==> src/rtl/rx_packet_arbiter.sv <==
`default_nettype none
// ============================================================================
// Module      : rx_packet_arbiter
// Description : Merges N_PORTS serial receiver streams onto one downstream
//               packet path. Each port owns a one-entry holding slot; a
//               round-robin arbiter moves held packets into a registered
//               output stage guarded by a valid/accept handshake.
// Ports       : clk, rst            - clock, synchronous active-high reset
//               rx_packet/rx_ready  - per-port packet slices + 1-cycle strobes
//               out_packet/out_port - granted packet and its source port
//               out_valid/out_accept- output handshake
//               overflow            - sticky per-port drop flags
//               overflow_clr        - clears all overflow flags
// Revision    : 1.0 - initial release
// ============================================================================
module rx_packet_arbiter #(
    parameter int N_PORTS = 4,
    parameter int PKT_W   = 55,
    parameter int PORT_W  = 2
) (
    input  logic                       clk,
    input  logic                       rst,
    input  logic [N_PORTS*PKT_W-1:0]   rx_packet,
    input  logic [N_PORTS-1:0]         rx_ready,
    output logic [PKT_W-1:0]           out_packet,
    output logic [PORT_W-1:0]          out_port,
    output logic                       out_valid,
    input  logic                       out_accept,
    output logic [N_PORTS-1:0]         overflow,
    input  logic                       overflow_clr
);

    logic [PKT_W-1:0]   w_rx_pkt [N_PORTS];

    logic [PKT_W-1:0]   r_slot [N_PORTS];
    logic [N_PORTS-1:0] r_pending;
    logic [PORT_W-1:0]  r_rr_ptr;
    logic [PKT_W-1:0]   r_out_packet;
    logic [PORT_W-1:0]  r_out_port;
    logic               r_out_valid;
    logic [N_PORTS-1:0] r_overflow;

    logic               w_load_ok;
    logic               w_grant_valid;
    logic [PORT_W-1:0]  w_grant_idx;
    logic [N_PORTS-1:0] w_drain;
    logic [N_PORTS-1:0] w_capture;
    logic [N_PORTS-1:0] w_drop;

    genvar gi;
    generate
        for (gi = 0; gi < N_PORTS; gi++) begin : g_slice
            assign w_rx_pkt[gi] = rx_packet[gi*PKT_W +: PKT_W];
        end
    endgenerate

    // Output stage can take a new packet when empty or being emptied now.
    assign w_load_ok = !r_out_valid || out_accept;

    // Round-robin search starting just after the last granted port.
    always_comb begin
        w_grant_valid = 1'b0;
        w_grant_idx   = '0;
        for (int k = 1; k <= N_PORTS; k++) begin
            if (!w_grant_valid && w_load_ok &&
                r_pending[(int'(r_rr_ptr) + k) % N_PORTS]) begin
                w_grant_valid = 1'b1;
                w_grant_idx   = PORT_W'((int'(r_rr_ptr) + k) % N_PORTS);
            end
        end
    end

    // A slot being drained this cycle may accept a new packet at the same
    // edge; only a full, non-draining slot drops.
    always_comb begin
        w_drain   = '0;
        w_capture = '0;
        w_drop    = '0;
        for (int i = 0; i < N_PORTS; i++) begin
            w_drain[i]   = w_grant_valid && (w_grant_idx == PORT_W'(i));
            w_capture[i] = rx_ready[i] && (!r_pending[i] || w_drain[i]);
            w_drop[i]    = rx_ready[i] && r_pending[i] && !w_drain[i];
        end
    end

    always_ff @(posedge clk) begin
        if (rst) begin
            r_pending    <= '0;
            r_rr_ptr     <= PORT_W'(N_PORTS - 1);
            r_out_packet <= '0;
            r_out_port   <= '0;
            r_out_valid  <= 1'b0;
            r_overflow   <= '0;
            for (int i = 0; i < N_PORTS; i++) begin
                r_slot[i] <= '0;
            end
        end else begin
            if (w_grant_valid) begin
                r_out_packet <= r_slot[w_grant_idx];
                r_out_port   <= w_grant_idx;
                r_out_valid  <= 1'b1;
                r_rr_ptr     <= w_grant_idx;
            end else if (r_out_valid && out_accept) begin
                r_out_valid  <= 1'b0;
            end

            for (int i = 0; i < N_PORTS; i++) begin
                if (w_capture[i]) begin
                    r_slot[i]    <= w_rx_pkt[i];
                    r_pending[i] <= 1'b1;
                end else if (w_drain[i]) begin
                    r_pending[i] <= 1'b0;
                end
            end

            // A drop in the same cycle as a clear keeps the flag set.
            r_overflow <= (r_overflow & ~{N_PORTS{overflow_clr}}) | w_drop;
        end
    end

    assign out_packet = r_out_packet;
    assign out_port   = r_out_port;
    assign out_valid  = r_out_valid;
    assign overflow   = r_overflow;

endmodule
`default_nettype wire
==> config.mk <==
export PLATFORM = asap7
export DESIGN_NAME = rx_packet_arbiter
export DESIGN_NICKNAME = d
export VERILOG_FILES = /design/src/rtl/rx_packet_arbiter.sv
export SDC_FILE = /design/constraint.sdc
export NUM_CORES = 1
export LEC_CHECK = 0
export BUFFER_PORTS_ARGS = -buffer_cell BUFx2_ASAP7_75t_R
export CORE_AREA = 1.5 1.5 21.5 21.7
export CORNER = BC
export CTS_CLUSTER_SIZE = 25
export DETAILED_ROUTE_END_ITERATION = 10
export DIE_AREA = 0 0 23 23.2
export HOLD_SLACK_MARGIN = 6.0
export PLACE_DENSITY = 0.69
export SLEW_MARGIN = 20
export SYNTH_ARGS = -nofsm -noshare
export SYNTH_HDL_FRONTEND = slang
export SYNTH_SLANG_ARGS = --single-unit
==> constraint.sdc <==
# times in ps, capacitances in fF
create_clock -name clk -period 625 [get_ports clk]
set_input_delay 31.25 -clock clk [delete_from_list [all_inputs] [get_ports clk]]
set_output_delay 31.25 -clock clk [all_outputs]
set_load 2 [all_outputs]
---- After elaboration in Yosys (flattened, before gate mapping) ----
Memories as Yosys holds them, arrays and structs flattened. A register that Yosys moved wholly into a read port is not among the register bits.
Index checks and enable logic that the tools add are counted.
Widths: inputs -> output; s select.
operators by class
  add/sub/neg operators ................... 4
  order comparisons ....................... 4
  eq/ne operators ......................... 3
  multiplexer cells ....................... 48
  bitwise gates (word level) .............. 11
  reductions and logical operators ........ 51
operators by type and width
  kind                 count
  $mux 55              4
  $mux 1               36
  $logic_and 1x1->1    24
  $lt 3x4->1 const B   4
  $logic_not 1->1      12
  $reduce_bool 2->1    5
  $bmux 1 s2           4
  $mux 2               4
  $reduce_or 2->1      4
  $logic_or 1x1->1     5
  $add 2x1->2 const B  2
  $add 2x2->2 const B  2
  $and 1x1->1 const A  4
  $and 4x4->4          1
  $eq 2x2->1 const B   2
  $not 4->4            1
  $or 1x1->1           4
  $or 4x4->4           1
  $eq 2x1->1 const B   1
  $logic_not 2->1      1
storage, ports and cells
  flip-flop bits (word level) ............. 13
  RAM bits ................................ 220
  memories kept ........................... 1
memories
  memory  depth  width  read ports  clocked after Yosys merged registers in  write ports  line  source
  r_slot  4      55     1           1                                        4            35    logic [PKT_W-1:0] r_slot [N_PORTS];

---- Longest topological paths before layout ----
Gate-level depths: netlist of the first run.
  word-level depth ........................ 28
  mapped depth ............................ 13

---- Least setup slack after synthesis of the first run ----
OpenSTA, ideal clock, no wires.
  path kind ............................... register to register
  start ................................... reg r_rr_ptr[0]
  end ..................................... mem r_slot[0][10]
  setup time .............................. 15.1 ps
  arrival time ............................ 277.3 ps
  required time ........................... 609.9 ps
  slack ................................... 332.6 ps
  stages on the path, launching flop included .. 14
  buffers on the path ..................... 5
  period minus slack after synthesis ...... 292.4 ps
  cell sequence ........................... DFFHQNx1 BUFx6f AND2x2 AO211x2 AND2x2 AND5x1 AO21x1 BUFx3 AND3x1 BUFx6f OA211x2 BUFx6f BUFx6f AO22x2
RTL lines
  what                    line  source
  from (decl)             37    logic [PORT_W-1:0] r_rr_ptr;
  from (signal assigned)  89    r_rr_ptr <= PORT_W'(N_PORTS - 1);
  from (signal assigned)  102   r_rr_ptr <= w_grant_idx;
  to (decl)               35

==> run_results.csv, run 1 <==
group,metric,value,unit
run_status,status,"complete, but fails checks",
run_status,failing_checks,"max-slew violations",
die,fp.dieW,23,um
cts,cts_tree,"done",
critical_path,critical_path_class,"flip-flop to flip-flop",
timing,period_needed,540.8,ps
global_routing,grt-busiest-layer,"M2",
cts,clk_path_buf_depth,3,
power,power.leakage,151.9,nW
hold_path,hold-path-endpoint,"r_slot[1][47]",
finish,final_nets,2567,
yosys,yosys.area.top_type,"DFFHQNx1_ASAP7_75t_R",
hold_path,timing.hold.worst.class,"input port to flip-flop",
critical_path,worst_setup_path_start_kind,"flip-flop",
timing,finalHoldViolations,0,
yosys,yosysSeqAreaShare,47.13,%
timing,transition_time_at_the_pin_with_the_least_slew_margin,329.3,ps
yosys,syn-num-nets,1561,
finish,finalNonFillerCells,2512,
yosys,synth.most_common_cell,"INVx1_ASAP7_75t_R",
finish,layout-drive-gt1-share,54.91,%
timing,report.final.slew_viol_count,15,
power,total_power,0.003804,W
timing,finalSetupTns,0,ps
die,top_level_ports,290,
power,ir_drop,0.007564,V
yosys,synthesis.instances,1333,
timing,setup_viol,0,
cts,cts-buffers-inserted,36,
critical_path,worst_ep_required_time,690,ps
detailed_routing,route.detailed.drc,0,
detailed_routing,drtPass1Iterations,4,
global_routing,grt_pass1_wl,7742,um
die,y_dimension_of_the_die,23.20,um
critical_path,worstRegToRegCells,10,
global_routing,grt.total_usage,11.54,%
critical_path,worstSetupEndpointType,"flip-flop",
die,floorplan.initialDensity,44.63,%
detailed_routing,drt-initial-drc-count,258,
yosys,synth_top_flop_cell,"DFFHQNx1_ASAP7_75t_R",
die,design.die.area,533.6,um2
global_routing,use_m4,4.157,%
placement,dp_slack,116.7,ps
yosys,ys_ff_latch,288,
timing,relSlewSlack,-2.894,%
placement,place.detailed.hpwl,3224,um
yosys,synth.top_cell.area_share,47.13,%
global_routing,grt_start_max_net_pins,79,
power,power_per_cell_area,14540,nW/um2
critical_path,rr_endpoint,"r_slot[2][20]",
cts,worst_skew_pair.late_latency,74,ps
global_routing,global_route_track_usage_on_m2,24.68,%
critical_path,ff2ff_setup_slack,84,ps
timing,rsz0062_at_grt,"false",
yosys,synth_warnings,1,
yosys,yosysUniqueCellTypes,32,
detailed_routing,via_count,17340,
detailed_routing,postRouteAntennaNets,0,
cts,worst_setup_hold_path_clk_slew,12,ps
finish,antenna-diode-count,0,
cts,clock-root-buffer,"BUFx4_ASAP7_75t_R",
critical_path,largest_fanout_on_the_critical_path,39,
timing,maxClockFrequency,1849,MHz
critical_path,cp.arrival,606,ps
flow_run,timing.max_cap.violations,0,
yosys,synth.cell_area,178.2,um2
die,fp-row-count,74,
yosys,avgSynthCellArea,0.1337,um2
hold_path,min_from,"rx_packet[102]",
yosys,yosys-top-cells-area,"DFFHQNx1_ASAP7_75t_R 47%, AO22x1_ASAP7_75t_R 11%, INVx1_ASAP7_75t_R 7.1%, AO21x1_ASAP7_75t_R 5.8%, AO22x2_ASAP7_75t_R 5.7%",
cts,clk_sinks,288,
cts,cts_setup_buffers,0,
hold_path,holdPathStages,5,
global_routing,vias_in_the_first_global_route,14270,
global_routing,globalRouteOverflowTotal,0,
timing,layout_setup_ws,84.21,ps
yosys,synth_top_cells_by_count,"291 x INVx1_ASAP7_75t_R, 288 x DFFHQNx1_ASAP7_75t_R, 150 x AO22x1_ASAP7_75t_R, 119 x AO21x1_ASAP7_75t_R, 89 x BUFx2_ASAP7_75t_R",
die,core_region_area,399.2,um2
detailed_routing,wire_per_inst,2.393,um
placement,place.port_buffers,289,
detailed_routing,drt-vias-per-instance,6.901,
critical_path,r2r-start,"r_rr_ptr[0]",
finish,syn_to_final_growth,46.87,%
timing,finalCritPeriodShare,86.53,%
global_routing,gr-usage-m3,23.84,%
timing,worst_clk_skew,5.858,ps
placement,place_congestion,0.5568,
cts,number_of_h_tree_levels,2,
critical_path,critical_path.startpoint,"r_rr_ptr[0]",
yosys,synthArstFlopShare,0,%
finish,postLayoutCoreUtil,65.56,%
placement,post-place-cells,1678,
detailed_routing,detail_route.wirelength,6011,um
## state kept, by name, indices dropped and copies added, names as in the netlist
signal	cells
r_slot	220
out_packet	55
overflow	4
r_pending	4
out_port	2
r_rr_ptr	2
out_valid	1
## critical path, stage by stage, from the launching register on
cell and delay, ps:
DFFHQNx1_ASAP7_75t_R 75, XNOR2x1_ASAP7_75t_R 30, OA211x2_ASAP7_75t_R 34, AO221x1_ASAP7_75t_R 25
AOI22x1_ASAP7_75t_R 52, AND2x2_ASAP7_75t_R 70, AO21x1_ASAP7_75t_R 36, AND3x1_ASAP7_75t_R 98
BUFx3_ASAP7_75t_R 41, AO22x1_ASAP7_75t_R 21, BUFx2_ASAP7_75t_R 14
## cell usage in the layout, fill, tap and decap left out
master	instances
OA211x2_ASAP7_75t_R	45
BUFx2_ASAP7_75t_R	1072
BUFx10_ASAP7_75t_R	2
NAND2x1_ASAP7_75t_R	34
BUFx6f_ASAP7_75t_R	2
AND2x2_ASAP7_75t_R	10
BUFx8_ASAP7_75t_R	32
DFFHQNx1_ASAP7_75t_R	288
NOR2x1_ASAP7_75t_R	4
AND3x2_ASAP7_75t_R	2
AND4x1_ASAP7_75t_R	17
AOI22x1_ASAP7_75t_R	40
AO221x1_ASAP7_75t_R	1
BUFx12_ASAP7_75t_R	3
AO211x2_ASAP7_75t_R	2
INVx2_ASAP7_75t_R	1
AOI21x1_ASAP7_75t_R	9
AO22x2_ASAP7_75t_R	70
AND5x1_ASAP7_75t_R	1
AO21x1_ASAP7_75t_R	119
OAI21x1_ASAP7_75t_R	3
OR2x2_ASAP7_75t_R	6
AND3x1_ASAP7_75t_R	80
OR3x1_ASAP7_75t_R	20
XNOR2x1_ASAP7_75t_R	1
BUFx4_ASAP7_75t_R	5
AOI211x1_ASAP7_75t_R	3
INVx3_ASAP7_75t_R	3
OAI22x1_ASAP7_75t_R	3
XOR2x2_ASAP7_75t_R	1
BUFx3_ASAP7_75t_R	10
OR4x1_ASAP7_75t_R	2
OR4x2_ASAP7_75t_R	1
BUFx4f_ASAP7_75t_R	8
NAND2x2_ASAP7_75t_R	1
AO22x1_ASAP7_75t_R	150
INVx1_ASAP7_75t_R	291
OA21x2_ASAP7_75t_R	22
## metrics by stage
step	hold WS, ps	area, um2
floorplan	33.72	178.2
global placement	43.38	196.1
detailed placement	43.46	196.7
CTS	-32.73	230.9
global route	1.174	261.7
finish	5.948	261.7
## where the power goes
part	total, W	switching [W]	internal [W]
logic	0.00220	0.00107	0.00113
clock network	0.000594	0.000265	0.000330
registers	0.00101	0.0000720	0.000941
total	0.00380	0.00140	0.00240
## metal layers
layer  routed length (um)  vias to the layer above
M7                      0                        -
M6                      0                        0
M5                    310                        2
M4                    763                      261
M3                   3004                     1465
M2                   1933                     9046
M1                      -                     6561
## how the worst max path moves through the flow
stage,end,slack [ps],depth (start not counted)
finish,r_slot[2][20],84,10
detailed placement,r_slot[2][29],117,9
global route,r_slot[2][20],74,10
floorplan,r_slot[0][10],333,13
global placement,r_slot[2][33],121,9
CTS,r_slot[2][23],108,10
## cells by family after synthesis
family	Yosys count	synth area share (%)
XOR/XNOR	2	0.1882
AO/OA/AOI/OAI	467	31.76
AND/OR/NAND/NOR	178	8.935
flip-flops	288	47.13
buffers and inverters	398	11.98
## timing repair
action,4_1_cts,5_1_grt
resized for setup,0,0
hold endpoints to repair,231,231
hold buffers,351,419
## cell type report
type,count,area (um2)
Fill cell,1732,137.5
Sequential cell,288,83.98
Timing Repair Buffer,1074,79.01
Multi-Input combinational cell,647,72.93
Inverter,292,12.79
Clock buffer,60,8.456
Tap cell,148,4.316
Clock inverter,3,0.2187
Power figures use the tool's default switching activity.
==> run 2: changes to the inputs <==
- PLACE_DENSITY: 0.69 -> 0.71
- clock period: 625 -> 450 ps (I/O delays scaled with it)
==> run 2 against run 1 <==
  * The run ends with negative hold slack unresolved
  * Via count rose by 1.9%
  * Register-to-register slack lost 60 ps
  * Clock skew decreased by 0.64 ps
  * Cell area grew 0.21%
  * Critical path depth unchanged
  * Global-route usage up 0.22 points
  * Worst setup slack worse by 60 ps
  * Sequential share of layout area fell by 0.068 points
  * Critical path type unchanged
  * Critical endpoint is now r_slot[2][38]
  * Sequential power grew 40%
  * Die area unchanged
  * Routed wire length up 2.6%
  * Combinational power is 37% higher
==> run_results.csv, run 2 (same netlist as run 1, synthesis figures left out) <==
group,metric,value,unit
detailed_routing,via_count,17660,
global_routing,grt_start_max_net_pins,95,
critical_path,critical_path_class,"flip-flop to flip-flop",
timing,period_needed,425.7,ps
critical_path,ff2ff_setup_slack,24,ps
power,p_seq_share,27.0,%
cts,clock-root-buffer,"BUFx4_ASAP7_75t_R",
power,power_per_cell_area,19840,nW/um2
critical_path,worstRegToRegCells,10,
power,switching_share,38.00,%
timing,worst_clk_skew,5.220,ps
global_routing,globalRouteOverflowTotal,0,
power,power.internal,0.003226,W
critical_path,largest_fanout_on_the_critical_path,38,
critical_path,worst_setup_path_start_kind,"flip-flop",
timing,report.final.slew_viol_count,0,
timing,setup_viol,0,
power,power.switching,0.001977,W
critical_path,worstSetupEndpointType,"flip-flop",
finish,registers.top_by_ff_count,"r_slot",
cts,cts_setup_buffers,0,
hold_path,min_from,"rx_packet[206]",
detailed_routing,wire_per_inst,2.448,um
run_status,failing_checks,"negative hold slack",
critical_path,critical_path.startpoint,"r_rr_ptr[0]",
finish,layout_commonest_cell,"BUFx2_ASAP7_75t_R",
timing,maxClockFrequency,2349,MHz
cts,cts-buffers-inserted,35,
detailed_routing,postRouteAntennaNets,0,
finish,syn_to_final_growth,47.18,%
critical_path,crit_slowest_cell,"DFFHQNx1_ASAP7_75t_R",
timing,transition_time_at_the_pin_with_the_least_slew_margin,157.8,ps
placement,place_congestion,0.5610,
power,pwr-share-comb,58.0,%
finish,largest_register_ffs,220,
detailed_routing,drt-initial-drc-count,288,
critical_path,critical-path-top-cell-by-count,"AOI21x1_ASAP7_75t_R",
critical_path,crit_path_end,"r_slot[2][38]",
critical_path,rr_endpoint,"r_slot[2][38]",
power,ir_drop,0.01527,V
cts,worst_skew_pair.late_latency,73,ps
timing,finalSetupTns,0,ps
detailed_routing,drtPass1Iterations,4,
global_routing,vias_in_the_first_global_route,14440,
detailed_routing,detail_route.wirelength,6169,um
timing,finalCritPeriodShare,94.60,%
global_routing,grt.total_usage,11.76,%
cts,cts_tree,"done",
critical_path,r2r-start,"r_rr_ptr[0]",
timing,finalHoldViolations,38,
timing,hold_slack,-1.713,ps
placement,place.detailed.hpwl,3405,um
critical_path,cp_cell_sequence,"INVx2 > AO211x2 > AND2x2 > AND5x1 > AOI21x1 > AO21x1 > AOI21x1 > BUFx6f > AO22x1 > BUFx2",
timing,relSlewSlack,50.70,%
critical_path,worstPathBufferInverterCount,3,
placement,place.port_buffers,289,
critical_path,cp.depth,10,
finish,final_nets,2582,
finish,antenna-diode-count,0,
power,power.clock.fraction,14.9,%
finish,mostFrequentLayoutCells,"1,071 x BUFx2_ASAP7_75t_R, 291 x INVx1_ASAP7_75t_R, 288 x DFFHQNx1_ASAP7_75t_R, 150 x AO22x1_ASAP7_75t_R, 119 x AO21x1_ASAP7_75t_R",
die,core_region_area,399.2,um2
die,design.die.area,533.6,um2
power,power.leakage,152.6,nW
finish,design_area,262.3,um2
die,top_level_ports,290,
critical_path,worst_path_largest_cell_delay,75,ps
cts,number_of_h_tree_levels,2,
cts,clk_sinks,288,
die,y_dimension_of_the_die,23.20,um
flow_run,timing.max_cap.violations,0,
detailed_routing,drt-vias-per-instance,7.009,
global_routing,grt_pass1_wl,7913,um
cts,clk_path_buf_depth,3,
critical_path,worst_ep_required_time,513,ps
placement,placed_area,198.1,um2
die,fp.dieW,23,um
timing,rsz0062_at_grt,"false",
critical_path,kind_of_cell_adding_the_most_delay_to_the_critical_path,"compound AO/OA/AOI/OAI gates",
hold_path,timing.hold.worst.class,"input port to flip-flop",
finish,n_fill_cell,1683,
critical_path,cp.arrival,489,ps
finish,layout-drive-gt1-share,55.06,%
run_status,status,"complete, but fails checks",
detailed_routing,route.detailed.drc,0,
die,floorplan.initialDensity,44.63,%
die,fp-row-count,74,
cts,worst_setup_hold_path_clk_slew,13,ps
==> run 2: cell types whose count changed in the layout (fill, tap and decap cells not counted) <==
cell | previous run | this run
BUFx3_ASAP7_75t_R | 10 | 21
BUFx6f_ASAP7_75t_R | 2 | 8
INVx3_ASAP7_75t_R | 3 | 0
BUFx10_ASAP7_75t_R | 2 | 0
BUFx12_ASAP7_75t_R | 3 | 1
BUFx2_ASAP7_75t_R | 1072 | 1071
BUFx4f_ASAP7_75t_R | 8 | 7
==> run 2: tightest hold or removal path: cells and delay by family <==
kind / cells / cell delay (ps)
compound gates: 1 / 12
buf+inv: 4 / 47
==> run 2: worst min path at each step <==
stage                          endpoint  cells past startpoint  slack (ps)
after floorplan           r_slot[1][10]                      1          25
after global placement    r_slot[2][23]                      2          37
after detailed placement  r_slot[2][25]                      2          37
after CTS                 r_slot[1][24]                      2         -39
after global routing      r_slot[0][21]                      5          -6
final                     r_slot[3][41]                      5          -2
==> run 2: metrics by stage <==
stage	instances	power, W	hold slack, ps	setup slack (ps)	util, %
2_1_floorplan	1333	0.003788	24.97	157.6	-
3_3_place_gp	1693	0.004133	36.68	72.41	49.62
3_5_place_dp	1693	0.004147	36.82	65.33	49.62
4_1_cts	2099	0.004999	-39.42	54.35	58.01
5_1_grt	2520	0.005354	-6.066	19.60	65.69
6_report	2520	0.005202	-1.713	24.32	65.69
==> run 2: area by class of cell <==
type	instances	area (um2)	area share [%]
tap	148	4.316	1.646
sequential	288	83.98	32.02
multi-input combinational	647	72.93	27.81
inverter	292	12.79	4.876
timing repair buffer	1090	80.35	30.64
clock buffer	55	7.888	3.008
==> run 2: metal layers <==
metal  global-route usage [%]  routed length [um]
M7                          0                   3
M6                          0                   4
M5                      3.468                 282
M4                      4.258                 863
M3                      24.06                3058
M2                      25.54                1957
==> run 2: power by group through the flow <==
stage	registers [W]	logic, W	clock network [W]
3_3_place_gp	0.00143	0.00270	0
5_1_grt	0.00141	0.00313	0.000805
3_5_place_dp	0.00143	0.00272	0
4_1_cts	0.00140	0.00282	0.000772
2_1_floorplan	0.00141	0.00238	0
6_report	0.00141	0.00302	0.000775
==> run 2: timing repair <==
action                     4_1_cts  5_1_grt
hold endpoints to repair       231      231
hold buffers                   351      421
setup endpoints to repair        0        0
gates resized for setup          0        0
==> run 3: changes to the inputs <==
--- a/config.mk
+++ b/config.mk
@@ -7,11 +7,11 @@
 export LEC_CHECK = 0
 export BUFFER_PORTS_ARGS = -buffer_cell BUFx2_ASAP7_75t_R
-export CORE_AREA = 1.5 1.5 21.5 21.7
+export CORE_AREA = 1.5 1.5 20.5 20.7
 export CORNER = BC
 export CTS_CLUSTER_SIZE = 25
 export DETAILED_ROUTE_END_ITERATION = 10
-export DIE_AREA = 0 0 23 23.2
+export DIE_AREA = 0 0 22 22.2
 export HOLD_SLACK_MARGIN = 6.0
-export PLACE_DENSITY = 0.71
+export PLACE_DENSITY = 0.77
 export SLEW_MARGIN = 20
 export SYNTH_ARGS = -nofsm -noshare
==> constraint.sdc (replaced) <==
# times in ps, capacitances in fF
create_clock -name clk -period 450 [get_ports clk]
set_input_delay 67.5 -clock clk [delete_from_list [all_inputs] [get_ports clk]]
set_output_delay 67.5 -clock clk [all_outputs]
set_load 2 [all_outputs]
==> run 3 against run 2 <==
  * The flow now finishes without violations
  * Total power down 5.2%
  * Via count fell by 17%
  * Worst setup slack gained 18 ps
  * Register-to-register slack better by 18 ps
  * Clock-buffer cell count rose by 2
  * Critical path type unchanged
  * Largest cell class unchanged
==> run_results.csv, run 3 (same netlist as run 1, synthesis figures left out) <==
group,metric,value,unit
power,ir_drop,0.01013,V
critical_path,worstRegToRegCells,10,
finish,largest_register_ffs,220,
critical_path,largest_fanout_on_the_critical_path,45,
critical_path,worst_path_largest_cell_delay,75,ps
cts,clk_path_buf_depth,3,
flow_run,timing.max_cap.violations,0,
critical_path,ff2ff_setup_slack,42,ps
finish,postLayoutCoreUtil,61.70,%
cts,cts_tree,"done",
detailed_routing,route.m4.wl,718,um
cts,clock-root-buffer,"BUFx4_ASAP7_75t_R",
critical_path,cp.arrival,476,ps
finish,n_fill_cell,1643,
detailed_routing,detail_route.wirelength,5118,um
die,core_region_area,358.2,um2
global_routing,grt_pass1_wl,7171,um
power,total_power,0.004931,W
finish,combined_area_of_the_multi_input_logic_cells,72.93,um2
critical_path,kind_of_cell_adding_the_most_delay_to_the_critical_path,"compound AO/OA/AOI/OAI gates",
timing,worst_clk_skew,4.815,ps
die,fp-row-count,70,
finish,layout_commonest_cell,"BUFx2_ASAP7_75t_R",
critical_path,critical_path.startpoint,"r_rr_ptr[0]",
finish,total_area_of_sequential_cells,83.98,um2
cts,cts_setup_buffers,0,
cts,worst_skew_pair.late_latency,72,ps
power,power_per_cell_area,22310,nW/um2
die,fp.dieW,22,um
power,power.leakage,125.5,nW
timing,maxClockFrequency,2451,MHz
critical_path,crit_path_end,"r_slot[2][24]",
timing,finalSetupTns,0,ps
die,design.die.area,488.4,um2
timing,period_needed,407.9,ps
finish,mostFrequentLayoutCells,"517 x BUFx2_ASAP7_75t_R, 291 x INVx1_ASAP7_75t_R, 288 x DFFHQNx1_ASAP7_75t_R, 150 x AO22x1_ASAP7_75t_R, 119 x AO21x1_ASAP7_75t_R",
hold_path,holdPathStages,2,
finish,antenna-diode-count,0,
critical_path,critical_path_class,"flip-flop to flip-flop",
detailed_routing,wl_m2,1778,um
detailed_routing,postRouteAntennaNets,0,
timing,rsz0062_at_grt,"false",
placement,place_congestion,0.5683,
placement,place.port_buffers,289,
die,floorplan.initialDensity,49.74,%
critical_path,worstPathBufferInverterCount,3,
critical_path,worst_ep_required_time,518,ps
global_routing,vias_in_the_first_global_route,12780,
detailed_routing,drt-initial-drc-count,258,
timing,transition_time_at_the_pin_with_the_least_slew_margin,159.0,ps
cts,cts-buffers-inserted,35,
critical_path,crit_slowest_cell,"DFFHQNx1_ASAP7_75t_R",
hold_path,timing.hold.worst.class,"input port to flip-flop",
die,top_level_ports,290,
critical_path,cp_cell_sequence,"INVx2 > AO211x2 > AND2x2 > AND5x1 > AOI21x1 > BUFx3 > AO21x1 > AND3x1 > BUFx3 > AO22x1",
placement,place.detailed.hpwl,3296,um
timing,report.final.slew_viol_count,0,
placement,dp_slack,60.21,ps
detailed_routing,wire_per_inst,2.619,um
global_routing,grt.total_usage,11.72,%
global_routing,globalRouteOverflowTotal,0,
detailed_routing,drtPass1Iterations,4,
finish,syn_to_final_growth,24.04,%
run_status,status,"finished clean",
critical_path,cp.depth,10,
timing,finalCritPeriodShare,90.65,%
detailed_routing,drt-vias-per-instance,7.473,
cts,clk_sinks,288,
detailed_routing,route.detailed.drc,0,
critical_path,worst_setup_path_start_kind,"flip-flop",
detailed_routing,via_count,14600,
timing,setup_viol,0,
die,y_dimension_of_the_die,22.20,um
timing,layout_setup_ws,42.07,ps
cts,worst_setup_hold_path_clk_slew,12,ps
timing,relSlewSlack,50.31,%
critical_path,critical-path-top-cell-by-count,"BUFx3_ASAP7_75t_R",
finish,registers.top_by_ff_count,"r_slot",
timing,finalHoldViolations,0,
critical_path,worstSetupEndpointType,"flip-flop",
detailed_routing,detailroute.wirelength.m3,2397,um
finish,final_nets,2022,
cts,number_of_h_tree_levels,2,
critical_path,rr_endpoint,"r_slot[2][24]",
critical_path,r2r-start,"r_rr_ptr[0]",
global_routing,grt_start_max_net_pins,58,
finish,layout-drive-gt1-share,41.23,%
[run 3: changes by cell type in the layout (fill, tap and decap cells not counted)]
cell                before  now
BUFx6f_ASAP7_75t_R       8    5
BUFx2_ASAP7_75t_R     1071  517
BUFx4f_ASAP7_75t_R       7    4
BUFx3_ASAP7_75t_R       21   23
[run 3: where the power goes]
group | switching (W) | internal, W | total [W]
Sequential | 0.0000982 | 0.00131 | 0.00140
Clock | 0.000342 | 0.000424 | 0.000766
Combinational | 0.00143 | 0.00133 | 0.00276
[run 3: per-stage QoR]
step	hold slack, ps	cell area, um2	std cells
floorplan	42.44	178.2	1333
global placement	43.64	197.6	1684
detailed placement	43.51	197.6	1684
CTS	6.016	213.1	1845
global route	5.938	221.0	1954
finish	10.80	221.0	1954
[run 3: worst min path at each step]
| stage | endpoint | startpoint |
|---|---|---|
| 2_1_floorplan | r_slot[0][0] | r_slot[0][0] |
| 3_3_place_gp | r_slot[0][16] | r_slot[0][16] |
| 3_5_place_dp | r_slot[0][6] | r_slot[0][6] |
| 4_1_cts | r_slot[2][42] | rx_packet[152] |
| 5_1_grt | r_slot[1][3] | rx_packet[58] |
| 6_report | r_slot[1][3] | rx_packet[58] |
[run 3: repair_timing]
action / CTS / global route
hold buffers: 104 / 109
endpoints found under the hold margin: 104 / 109
gates resized for setup: 0 / 0
[run 3: layer usage]
layer  share of wire [%]  GRT usage (%)  vias up
M1                     -              -     5466
M2                    35          26.25     7653
M3                    47          23.24     1256
M4                    14          4.820      226
M5                   4.4          2.963        2
M6                     0              0        0
M7                     0              0        -
[run 3: cell type report]
cell class                      instances  area share, %
Timing Repair Buffer                  530          17.80
Sequential cell                       288          38.00
Clock buffer                           57          3.575
Tap cell                              140          1.847
Inverter                              292          5.785
Multi-Input combinational cell        647          33.00
